--- src/rtl/AluCtrlSig_pkg.sv ---
// Shared constants for the multi-cycle MIPS controller: opcodes, R-type functs,
// ALU operation codes and the controller state encoding.
package AluCtrlSig_pkg;

  localparam int unsigned OP_W    = 6;
  localparam int unsigned FUNCT_W = 6;
  localparam int unsigned ALU_W   = 4;

  localparam logic [OP_W-1:0] ADD_op  = 6'h00;
  localparam logic [OP_W-1:0] J_op    = 6'h02;
  localparam logic [OP_W-1:0] BEQ_op  = 6'h04;
  localparam logic [OP_W-1:0] BNE_op  = 6'h05;
  localparam logic [OP_W-1:0] ADDI_op = 6'h08;
  localparam logic [OP_W-1:0] LW_op   = 6'h23;
  localparam logic [OP_W-1:0] SW_op   = 6'h2B;

  localparam logic [FUNCT_W-1:0] FN_ADD = 6'h20;
  localparam logic [FUNCT_W-1:0] FN_SUB = 6'h22;
  localparam logic [FUNCT_W-1:0] FN_AND = 6'h24;
  localparam logic [FUNCT_W-1:0] FN_OR  = 6'h25;
  localparam logic [FUNCT_W-1:0] FN_XOR = 6'h26;
  localparam logic [FUNCT_W-1:0] FN_NOR = 6'h27;
  localparam logic [FUNCT_W-1:0] FN_SLT = 6'h2A;

  localparam logic [ALU_W-1:0] ALU_AND = 4'd0;
  localparam logic [ALU_W-1:0] ALU_OR  = 4'd1;
  localparam logic [ALU_W-1:0] ALU_ADD = 4'd2;
  localparam logic [ALU_W-1:0] ALU_SUB = 4'd6;
  localparam logic [ALU_W-1:0] ALU_SLT = 4'd7;
  localparam logic [ALU_W-1:0] ALU_NOR = 4'd12;
  localparam logic [ALU_W-1:0] ALU_XOR = 4'd13;

  localparam logic [1:0] SRC_B_REG  = 2'd0;
  localparam logic [1:0] SRC_B_FOUR = 2'd1;
  localparam logic [1:0] SRC_B_IMM  = 2'd2;
  localparam logic [1:0] SRC_B_IMM2 = 2'd3;

  localparam logic [1:0] PC_SRC_ALU  = 2'd0;
  localparam logic [1:0] PC_SRC_OUT  = 2'd1;
  localparam logic [1:0] PC_SRC_JUMP = 2'd2;

  typedef enum logic [3:0] {
    FETCH     = 4'd0,
    DECODE    = 4'd1,
    MEM_ADDR  = 4'd2,
    MEM_READ  = 4'd3,
    MEM_WB    = 4'd4,
    MEM_WRITE = 4'd5,
    R_EXEC    = 4'd6,
    R_WB      = 4'd7,
    ADDI_EXEC = 4'd8,
    ADDI_WB   = 4'd9,
    BRANCH    = 4'd10,
    JUMP      = 4'd11
  } state_t;

endpackage

--- src/rtl/mips_alu_dec.sv ---
// R-type funct decoder: maps funct to the ALU op code and flags unsupported functs.
module mips_alu_dec
  import AluCtrlSig_pkg::*;
(
  input  logic [5:0] funct,
  output logic [3:0] alu_ctrl,
  output logic       valid
);

  always_comb begin
    alu_ctrl = ALU_ADD;
    valid    = 1'b1;
    case (funct)
      FN_ADD:  alu_ctrl = ALU_ADD;
      FN_SUB:  alu_ctrl = ALU_SUB;
      FN_AND:  alu_ctrl = ALU_AND;
      FN_OR:   alu_ctrl = ALU_OR;
      FN_NOR:  alu_ctrl = ALU_NOR;
      FN_SLT:  alu_ctrl = ALU_SLT;
      FN_XOR:  alu_ctrl = ALU_XOR;
      default: valid    = 1'b0;
    endcase
  end

endmodule

--- src/rtl/mips_mc_ctrl.sv ---
// Multi-cycle MIPS control FSM with a bounded memory-wait timeout.
// Outputs are decoded combinationally from the current state and live inputs.
module mips_mc_ctrl
  import AluCtrlSig_pkg::*;
#(
  parameter int unsigned MEM_WAIT_MAX = 15
) (
  input  logic       clk,
  input  logic       rst_n,
  input  logic [5:0] opcode,
  input  logic [5:0] funct,
  input  logic       zero,
  input  logic       mem_ready,
  output logic       mem_req,
  output logic       mem_write,
  output logic       iord,
  output logic       ir_write,
  output logic       reg_write,
  output logic       reg_dst,
  output logic       mem_to_reg,
  output logic       alu_src_a,
  output logic [1:0] alu_src_b,
  output logic [1:0] pc_src,
  output logic [3:0] alu_ctrl,
  output logic       pcEn,
  output logic       instr_done,
  output logic       illegal_op,
  output logic       mem_err
);

  localparam int unsigned CNT_W = (MEM_WAIT_MAX < 2) ? 1 : $clog2(MEM_WAIT_MAX + 1);

  state_t           state;
  state_t           state_nxt;
  logic [CNT_W-1:0] wait_cnt;
  logic             timeout;
  logic [3:0]       dec_alu_ctrl;
  logic             funct_ok;

  mips_alu_dec u_alu_dec (
    .funct    (funct),
    .alu_ctrl (dec_alu_ctrl),
    .valid    (funct_ok)
  );

  assign timeout = (wait_cnt == CNT_W'(MEM_WAIT_MAX));

  // State register
  always_ff @(posedge clk or negedge rst_n) begin
    if (!rst_n) begin
      state <= FETCH;
    end else begin
      state <= state_nxt;
    end
  end

  // Wait counter: restarts on every state change or timeout, counts unanswered requests
  always_ff @(posedge clk or negedge rst_n) begin
    if (!rst_n) begin
      wait_cnt <= '0;
    end else if ((state_nxt != state) || mem_err) begin
      wait_cnt <= '0;
    end else if (mem_req && !mem_ready) begin
      wait_cnt <= wait_cnt + CNT_W'(1);
    end
  end

  // Next-state and output decode
  always_comb begin
    state_nxt  = state;
    mem_req    = 1'b0;
    mem_write  = 1'b0;
    iord       = 1'b0;
    ir_write   = 1'b0;
    reg_write  = 1'b0;
    reg_dst    = 1'b0;
    mem_to_reg = 1'b0;
    alu_src_a  = 1'b0;
    alu_src_b  = SRC_B_REG;
    pc_src     = PC_SRC_ALU;
    alu_ctrl   = ALU_AND;
    pcEn       = 1'b0;
    instr_done = 1'b0;
    illegal_op = 1'b0;
    mem_err    = 1'b0;

    case (state)
      FETCH: begin
        alu_src_b = SRC_B_FOUR;
        alu_ctrl  = ALU_ADD;
        if (timeout) begin
          mem_err = 1'b1;
        end else begin
          mem_req = 1'b1;
          if (mem_ready) begin
            ir_write  = 1'b1;
            pcEn      = 1'b1;
            state_nxt = DECODE;
          end
        end
      end

      DECODE: begin
        alu_src_b = SRC_B_IMM2;
        alu_ctrl  = ALU_ADD;
        case (opcode)
          LW_op, SW_op:   state_nxt = MEM_ADDR;
          ADDI_op:        state_nxt = ADDI_EXEC;
          BEQ_op, BNE_op: state_nxt = BRANCH;
          J_op:           state_nxt = JUMP;
          ADD_op: begin
            if (funct_ok) begin
              state_nxt = R_EXEC;
            end else begin
              illegal_op = 1'b1;
              state_nxt  = FETCH;
            end
          end
          default: begin
            illegal_op = 1'b1;
            state_nxt  = FETCH;
          end
        endcase
      end

      MEM_ADDR: begin
        alu_src_a = 1'b1;
        alu_src_b = SRC_B_IMM;
        alu_ctrl  = ALU_ADD;
        state_nxt = (opcode == LW_op) ? MEM_READ : MEM_WRITE;
      end

      MEM_READ: begin
        if (timeout) begin
          mem_err   = 1'b1;
          state_nxt = FETCH;
        end else begin
          mem_req = 1'b1;
          iord    = 1'b1;
          if (mem_ready) begin
            state_nxt = MEM_WB;
          end
        end
      end

      MEM_WB: begin
        reg_write  = 1'b1;
        mem_to_reg = 1'b1;
        instr_done = 1'b1;
        state_nxt  = FETCH;
      end

      MEM_WRITE: begin
        if (timeout) begin
          mem_err   = 1'b1;
          state_nxt = FETCH;
        end else begin
          mem_req   = 1'b1;
          mem_write = 1'b1;
          iord      = 1'b1;
          if (mem_ready) begin
            instr_done = 1'b1;
            state_nxt  = FETCH;
          end
        end
      end

      R_EXEC: begin
        alu_src_a = 1'b1;
        alu_src_b = SRC_B_REG;
        alu_ctrl  = dec_alu_ctrl;
        state_nxt = R_WB;
      end

      R_WB: begin
        reg_write  = 1'b1;
        reg_dst    = 1'b1;
        instr_done = 1'b1;
        state_nxt  = FETCH;
      end

      ADDI_EXEC: begin
        alu_src_a = 1'b1;
        alu_src_b = SRC_B_IMM;
        alu_ctrl  = ALU_ADD;
        state_nxt = ADDI_WB;
      end

      ADDI_WB: begin
        reg_write  = 1'b1;
        instr_done = 1'b1;
        state_nxt  = FETCH;
      end

      BRANCH: begin
        alu_src_a  = 1'b1;
        alu_src_b  = SRC_B_REG;
        alu_ctrl   = ALU_SUB;
        pc_src     = PC_SRC_OUT;
        pcEn       = (opcode == BEQ_op) ? zero : ~zero;
        instr_done = 1'b1;
        state_nxt  = FETCH;
      end

      JUMP: begin
        pc_src     = PC_SRC_JUMP;
        pcEn       = 1'b1;
        instr_done = 1'b1;
        state_nxt  = FETCH;
      end

      default: state_nxt = FETCH;
    endcase
  end

endmodule

--- config.mk ---
export PLATFORM = asap7
export DESIGN_NAME = mips_mc_ctrl
export DESIGN_NICKNAME = d
export VERILOG_FILES = /design/src/rtl/AluCtrlSig_pkg.sv /design/src/rtl/mips_alu_dec.sv /design/src/rtl/mips_mc_ctrl.sv
export SDC_FILE = /design/constraint.sdc
export NUM_CORES = 1
export LEC_CHECK = 0
export BUFFER_PORTS_ARGS = -buffer_cell BUFx2_ASAP7_75t_R
export CORE_MARGIN = 1
export CORE_UTILIZATION = 55
export CORNER = BC
export DETAILED_ROUTE_END_ITERATION = 16
export PLACE_DENSITY_LB_ADDON = 0.08
export SYNTH_ARGS = -nofsm -noshare
export SYNTH_HDL_FRONTEND = slang
export SYNTH_SLANG_ARGS = --single-unit
export TNS_END_PERCENT = 5
--- constraint.sdc ---
# times in ps, capacitances in fF
create_clock -name clk -period 590 [get_ports clk]
set_input_delay 118 -clock clk [delete_from_list [all_inputs] [get_ports clk]]
set_output_delay 118 -clock clk [all_outputs]
set_load 2 [all_outputs]
==> results of run 1 <==
## per-layer routing
layer / vias up / routed length (um) / global-route usage
M2: 647 / 94 / 0.141
M7: - / 0 / 0
M5: 0 / 8 / 0.0207
M3: 73 / 142 / 0.151
M6: 0 / 0 / 0
M4: 18 / 30 / 0.0270
M1: 504 / - / -
## flip-flops by register name, indices dropped and copies added, names as in the netlist
register and count:
state 4, wait_cnt 4
## synthesized netlist by cell type, types with 2 or more instances
master,instances,area (um^2)
NOR2x1,7,0.612
XOR2x2,5,0.802
OR3x1,5,0.437
OA211x2,6,0.700
BUFx2,3,0.219
DFFASRHQNx1,8,3.03
AND4x1,5,0.510
NAND2x1,7,0.612
OAI21x1,3,0.350
INVx1,13,0.569
BUFx6f,2,0.292
AND3x1,19,1.66
BUFx3,2,0.175
OR4x1,4,0.408
OR2x2,3,0.262
AO21x1,7,0.612
AND5x1,2,0.233
OR5x1,3,0.350
AND2x2,8,0.700
## path summary, 6_finish.rpt
kind	from	endpoint	cells past startpoint
setup / recovery	opcode[1]	illegal_op	7
hold / removal	wait_cnt[3]	wait_cnt[3]	2
setup reg to reg	state[0]	state[1]	5
hold reg to reg	wait_cnt[3]	wait_cnt[3]	2
max in group asynchronous	rst_n	state[3]	1
min in group asynchronous	rst_n	state[0]	1
## area by class of cell
| type | count | share of cell area |
|---|---|---|
| Tie cell | 8 | 0.0204 |
| Clock buffer | 3 | 0.0127 |
| Tap cell | 36 | 0.0611 |
| Inverter | 13 | 0.0331 |
| Sequential cell | 8 | 0.176 |
| Multi-Input combinational cell | 93 | 0.548 |
| Timing Repair Buffer | 35 | 0.148 |
## where the power goes
group / internal [mW] / total, mW / leakage (nW) / switching [mW]
Sequential: 0.0195 / 0.0298 / 0.827 / 0.0104
Combinational: 0.0339 / 0.0630 / 9.56 / 0.0291
Clock: 0.00679 / 0.0132 / 0.130 / 0.00639
## stage by stage
| stage | worst slack [ps] | std cells |
|---|---|---|
| after floorplan | 239 | 129 |
| final | 217 | 196 |
| after global placement | 219 | 193 |
| after detailed placement | 218 | 193 |
| after global routing | 213 | 196 |
| after CTS | 217 | 196 |
## cell families after synthesis
logic type / Yosys count
AOI/OAI and AO/OA: 21
xor gates and xnor gates: 6
buffers and inverters: 20
DFF: 8
other: 1
and+or+nand+nor: 66
## tightest hold or removal path, stage by stage, from the launching register on
cell and delay [ps]:
DFFASRHQNx1 42, NAND2x1 7, AND3x1 12
==> results.cfg, run 1 <==
[setup_path]
crit_path_frequent_cell = BUFx2
cp_slowest_cell = OR5x1
cp-start-kind = primary input
cp_cell_sequence = BUFx2, INVx1, OR5x1, AND3x1, OR2x2, OA211x2, BUFx2
worstPathRequired_ps = 472
reg2reg_slack_ps = 370
crit_family = simple AND/OR/NAND/NOR gates
end_kind = output pin
crit_arrival_ps = 255
path_max_fanout = 7
critPathBufInv = 3
crit_path_max_incr_delay_ps = 33
crit_type = in2out

[cts]
postCtsSetupBuffers = 0
clockBufferDepth = 2
cts_resized = 0
cts_tree = built
root_buffer = BUFx2
clk_pin_slew_ps = 10
cts_made_buffers = 3
clk_latency_ps = 27
htree_num_levels = 1
hold_buffers = 0
cts_sinks = 8

[placed_design]
routabilityCongestion = 0.507
dp.final_hpwl_um = 235
placed_cell_area_um2 = 17.0
portBuffers = 35

[run]
maxCapViolCount = 0

[route]
ant_nets = 0
avgRoutedWirePerCell_um = 1.40
drc = 0
vias = 1242
post_drt_via_cell_ratio = 6.34
routed_wl_um = 275
drt-pass1-iter-count = 3
dr.first_iter.drc_count = 20

[power_and_ir_drop]
power.density_nw_per_um2 = 6170
total_power_mw = 0.106
irDropWorstVdd_v = 0.00213
power_leakage_nw = 10.5

[run_status]
status = finished clean

[yosys]
yosysUniqueCellTypes = 29
ys_warn_count = 1
yosys.area_share.simple = 0.448
synth_ff_type = DFFASRHQNx1
synthAdderAreaFrac = 0
async_flop_share = 1.00
synth.avg_cell_area_um2 = 0.113
syn_area_um2 = 13.7
ys_seq_elements = 8
synthXorXnorAreaFrac = 0.0700
synth_comb_area_leader = simple AND/OR/NAND/NOR gates
postSynthCellCount = 122
synth_compound_area_frac = 0.168
ys_seq_area_frac = 0.221

[floorplanning]
ioPinCount = 36
rows = 18
die_x_um = 7.00
die_h_um = 7.00
dieArea_um2 = 49.0
core_region_area_um2 = 24.1
initial_utilization = 0.569

[global_routing]
track_usage = 0.0700
grt_pass1_vias = 1205
grt_pass1_wl_um = 468
grt_max_degree = 17
grt-ovfl-total = 0

[cells_and_area]
stdcell_area_um2 = 17.2
fin_util = 0.712
regArea_um2 = 3.03
area_growth_pct = 25.0
nFillCells = 158
diodes = 0
final_cell_mix = 38 x BUFx2, 19 x AND3x1, 13 x INVx1
final_net_count = 178
drive_above_1_share = 0.406
multiInputGateArea_um2 = 9.42
final_common_cell = BUFx2

[timing]
post-route-period-util = 0.633
finalSetupViolCount = 0
timing.fmax_ghz = 2.68
finClkSkew_ps = 1.36
slew_violations = 0
finalCriticalPeriod_ps = 373
timing.hold.ws_ps = 50.2
rsz0062_at_grt = no
finalSetupTns_ps = 0
hold_violations = 0
max-slew-margin-rel = 0.728
worst_slew_pin_slew_ps = 87.1

[worst_hold_path]
hold_path_class = reg2reg
Power figures use the tool's default switching activity.
==> run 2: changes to the inputs <==
CORE_UTILIZATION = 46   (was 55)
clock period = 340 ps   (was 590 ps; I/O delays follow)
==> run 2 against run 1 <==
  * Final cell count grew 1.5%
  * Cell area is 0.85% higher
  * Sequential power up 72%
  * Worst hold slack got worse by 13 ps
  * Power is 74% higher
  * Critical path depth shrank 1
  * First-iteration DRC count is 45% higher
  * Critical path type is now reg2out
==> results.cfg, run 2 (synthesis results as in run 1) <==
[placed_design]
routabilityCongestion = 0.481
pre_cts_slack_ps = 66.8
dp.final_hpwl_um = 240
portBuffers = 35

[setup_path]
worstPathRequired_ps = 272
crit_path_max_incr_delay_ps = 54
crit_type = reg2out
cp_slowest_cell = DFFASRHQNx1
path_max_fanout = 6
crit_arrival_ps = 220
cp-start-kind = register
end_kind = output pin
cp_cell_sequence = OR4x2, AND2x4, OR3x1, AO21x1, OA211x2, BUFx2

[timing]
finClkSkew_ps = 1.15
hold_violations = 0
post-route-period-util = 0.848
worst_slew_pin_slew_ps = 85.4
max-slew-margin-rel = 0.733
finalCriticalPeriod_ps = 288
timing.fmax_ghz = 3.47
finalSetupTns_ps = 0
slew_violations = 0
finalSetupViolCount = 0
setup_slack_ps = 51.8
rsz0062_at_grt = no

[worst_hold_path]
hold_path_class = in2async

[route]
wl_m2_um = 107
vias = 1237
post_drt_via_cell_ratio = 6.22
routed_wl_um = 288
drt-pass1-iter-count = 2
wl_m3_um = 146
drc = 0
ant_nets = 0
wl_m4_um = 25
avgRoutedWirePerCell_um = 1.45
dr.first_iter.drc_count = 29

[cells_and_area]
final_cell_mix = 38 x BUFx2, 19 x AND3x1, 13 x INVx1
diodes = 0
drive_above_1_share = 0.410
area_growth_pct = 26.1
final_net_count = 179
nFillCells = 186
reg.largest.list = state: 4 flops, wait_cnt: 4 flops
final_common_cell = BUFx2

[floorplanning]
dieArea_um2 = 55.8
die_x_um = 7.47
rows = 19
die_h_um = 7.47
ioPinCount = 36
core_region_area_um2 = 27.7
initial_utilization = 0.496

[cts]
root_buffer = BUFx2
clk_pin_slew_ps = 10
hold_buffers = 0
cts_made_buffers = 3
cts_sinks = 8
cts_resized = 0
clockBufferDepth = 2
postCtsSetupBuffers = 0
clk_latency_ps = 27
cts_tree = built
htree_num_levels = 1

[power_and_ir_drop]
power.density_nw_per_um2 = 10600
power_leakage_nw = 10.7
irDropWorstVdd_v = 0.00347

[global_routing]
grt_pass1_wl_um = 480
grt-ovfl-total = 0
track_usage = 0.0636
grt_pass1_vias = 1162
grt_max_degree = 17

[run]
maxCapViolCount = 0

[run_status]
status = finished clean
==> run 2: through the flow <==
step	utilization	power, mW	area, um^2	hold WS [ps]	cells
after floorplan	-	0.137	14.1	46.7	129
after global placement	0.618	0.162	17.1	47.9	196
after detailed placement	0.618	0.162	17.1	48.9	196
after CTS	0.626	0.185	17.3	37.2	199
after global routing	0.626	0.192	17.3	36.8	199
final	0.626	0.184	17.3	37.3	199
==> run 2: layer usage <==
metal  GRT usage  up-vias  part of all wire
M1             -      506                 -
M7             0        -                 0
M3         0.127       65              0.51
M6             0        0                 0
M5        0.0200        0             0.028
M4        0.0217       18             0.087
M2         0.141      648              0.37
==> run 2: area by class of cell <==
class	count	area, um^2	share of cell area
Clock buffer	3	0.219	0.0126
Inverter	13	0.569	0.0328
Multi-Input combinational cell	93	9.42	0.543
Sequential cell	8	3.03	0.175
Tap cell	38	1.11	0.0639
Tie cell	8	0.350	0.0202
Timing Repair Buffer	36	2.64	0.152
==> run 2: final timing paths <==
path                             start     endpoint  slack [ps]  cells after the start
max                        wait_cnt[0]   instr_done          52                      6
min                              rst_n  wait_cnt[0]          37                      1
max reg2reg                   state[0]     state[1]         118                      5
min reg2reg                wait_cnt[3]  wait_cnt[3]          49                      2
max in group asynchronous        rst_n  wait_cnt[3]         292                      1
min in group clk           wait_cnt[3]  wait_cnt[3]          49                      2
==> run 2: where the power goes <==
group,switching (mW),internal [mW],total [mW]
Combinational,0.0512,0.0592,0.110
Sequential,0.0176,0.0338,0.0514
Clock,0.0110,0.0118,0.0227
Total,0.0798,0.105,0.184
==> run 2: critical path, delay by kind of cell (launching register included) <==
family	cells	cell delay [ps]
AOI/OAI and AO/OA	2	41
DFF	1	54
and+or+nand+nor	3	82
buffers and inverters	1	16
==> run 3: changes to the inputs <==
ABC_AREA = 1   (was not set)
CORE_UTILIZATION = 53   (was 46)
clock period = 270 ps   (was 340 ps; I/O delays follow)
==> run 3 against run 2 <==
  * Critical path depth rose by 3
  * Via count fell by 2.8%
  * Die area barely moved
  * Global-route usage grew 0.26 points
  * Clock-buffer cell count is the same
  * Sequential power rose by 1%
  * First-iteration DRC count decreased by 52%
  * Critical path type unchanged
  * Critical endpoint is now pcEn
==> results.cfg, run 3 <==
[run_status]
status = finished clean

[setup_path]
reg2reg_from = state[1]
cp_cell_sequence = NAND2x2, INVx3, NAND2x2, NOR2x2, NAND2x2, INVx4, NOR2x2, OAI21x1, BUFx2
crit_path_max_incr_delay_ps = 61
cp_num_cells = 9
crit_path_frequent_cell = NAND2x2
crit_end = pcEn
crit_type = reg2out
worstPathRequired_ps = 216
reg2reg_slack_ps = 90
r2r-end = wait_cnt[2]
r2r_cells = 6
end_kind = output pin
crit_start = state[2]
cp-start-kind = register
critPathBufInv = 3
crit_family = simple AND/OR/NAND/NOR gates
crit_arrival_ps = 203
cp_slowest_cell = DFFASRHQNx1
path_max_fanout = 4

[global_routing]
grt_pass1_wl_um = 506
grt-ovfl-total = 0
grt_pass1_vias = 1257
track_usage = 0.0661
grt_max_degree = 10

[route]
avgRoutedWirePerCell_um = 1.31
wl_m2_um = 99
wl_m4_um = 24
ant_nets = 0
drc = 0
dr.first_iter.drc_count = 14
vias = 1202
drt-pass1-iter-count = 3
routed_wl_um = 289
wl_m3_um = 148
post_drt_via_cell_ratio = 5.46

[power_and_ir_drop]
internal_power_mw = 0.115
irDropWorstVdd_v = 0.00559
power_leakage_nw = 12.3
power.density_nw_per_um2 = 11300
seqPwrFrac = 0.229
swShare = 0.494
netSwitchingPower_mw = 0.112
p_clk_frac = 0.127
combPwrFrac = 0.644

[placed_design]
pre_cts_slack_ps = 44.0
portBuffers = 35
placed_cell_area_um2 = 19.8
dp.final_hpwl_um = 271
routabilityCongestion = 0.483

[yosys]
ys_seq_elements = 8
synthXorXnorAreaFrac = 0.0304
async_flop_share = 1.00
yosys.area_share.simple = 0.581
postSynthCellCount = 137
ys_seq_area_frac = 0.191
syn_area_um2 = 15.8
synth.avg_cell_area_um2 = 0.116
synthTopCellsByCount = 22 x NAND2x1, 22 x NOR2x1, 17 x INVx1
synth_top_area_frac = 0.191
yosysUniqueCellTypes = 25
synth_comb_area_leader = simple AND/OR/NAND/NOR gates
synth_compound_area_frac = 0.119
synth_ff_type = DFFASRHQNx1
synthAdderAreaFrac = 0
yosys.area.top_type = DFFASRHQNx1
synth_area_leaders = DFFASRHQNx1 19%, NAND2x1 12%, NOR2x1 12%, NAND3x1 7.1%, NAND2x2 5.5%
ys_warn_count = 1

[cts]
clockBufferDepth = 2
cts_sinks = 8
clk_pin_slew_ps = 11
postCtsSetupBuffers = 0
hold_buffers = 0
cts_tree = built
clk_latency_ps = 27
htree_num_levels = 1
cts_resized = 0
root_buffer = BUFx2
cts_made_buffers = 3

[cells_and_area]
drive_above_1_share = 0.412
diodes = 0
final_net_count = 200
final_common_cell = BUFx2
stdcell_area_um2 = 20.0
reg.largest.list = state: 4 flops, wait_cnt: 4 flops
final_cell_mix = 38 x BUFx2, 22 x NAND2x1, 22 x NOR2x1
area_growth_pct = 26.4

[timing]
finalSetupViolCount = 0
finalSetupTns_ps = 0
slew_violations = 0
finClkSkew_ps = 1.50
setup_slack_ps = 12.5
worst_slew_pin_slew_ps = 50.9
post-route-period-util = 0.954
finalCriticalPeriod_ps = 257
max-slew-margin-rel = 0.841
rsz0062_at_grt = no
hold_violations = 0
timing.fmax_ghz = 3.88

[worst_hold_path]
hold_path_class = in2async

[floorplanning]
rows = 19
die_h_um = 7.47
initial_utilization = 0.572
core_region_area_um2 = 27.7
ioPinCount = 36
dieArea_um2 = 55.8
die_x_um = 7.47

[run]
maxCapViolCount = 0
==> run 3: cell families (layout without fill, tap and decap cells) <==
family | after synthesis | after routing
and+or+nand+nor | 85 | 85
DFF | 8 | 8
other | 1 | 8
buffers and inverters | 23 | 61
AOI/OAI and AO/OA | 17 | 17
xor gates and xnor gates | 3 | 3
==> run 3: per-stage QoR <==
stage / power [mW] / util / cells / hold WS [ps]
floorplan: 0.162 / - / 144 / 37.1
global placement: 0.197 / 0.715 / 217 / 50.3
detailed placement: 0.199 / 0.715 / 217 / 51.8
CTS: 0.228 / 0.723 / 220 / 23.5
global route: 0.235 / 0.723 / 220 / 22.9
finish: 0.227 / 0.723 / 220 / 23.0
==> run 3: worst min path at each step <==
stage	from	endpoint	slack [ps]	cells past startpoint
finish	rst_n	wait_cnt[2]	23	1
global route	rst_n	wait_cnt[2]	23	1
CTS	rst_n	wait_cnt[2]	23	1
detailed placement	wait_cnt[0]	wait_cnt[0]	52	1
global placement	wait_cnt[0]	wait_cnt[0]	50	1
floorplan	rst_n	state[0]	37	0
==> run 3: power by group through the flow <==
stage                     logic [mW]  clock network, mW  registers, mW
after detailed placement       0.147                  0         0.0524
after global routing           0.152             0.0304         0.0524
after global placement         0.145                  0         0.0521
after floorplan                0.111                  0         0.0514
final                          0.146             0.0289         0.0519
after CTS                      0.147             0.0290         0.0517
==> run 3: per-layer routing <==
metal / vias up / share of wire / GRT usage
M4: 21 / 0.083 / 0.0181
M1: 512 / - / -
M5: 0 / 0.055 / 0.0207
M6: 0 / 0 / 0
M7: - / 0 / 0
M2: 602 / 0.34 / 0.140
M3: 67 / 0.51 / 0.142
==> run 3: layout make-up <==
class,count,area (um^2)
Timing Repair Buffer,35,2.55
Fill cell,170,7.67
Sequential cell,8,3.03
Tie cell,8,0.350
Inverter,23,1.20
Multi-Input combinational cell,105,11.6
Clock buffer,3,0.219
Tap cell,38,1.11
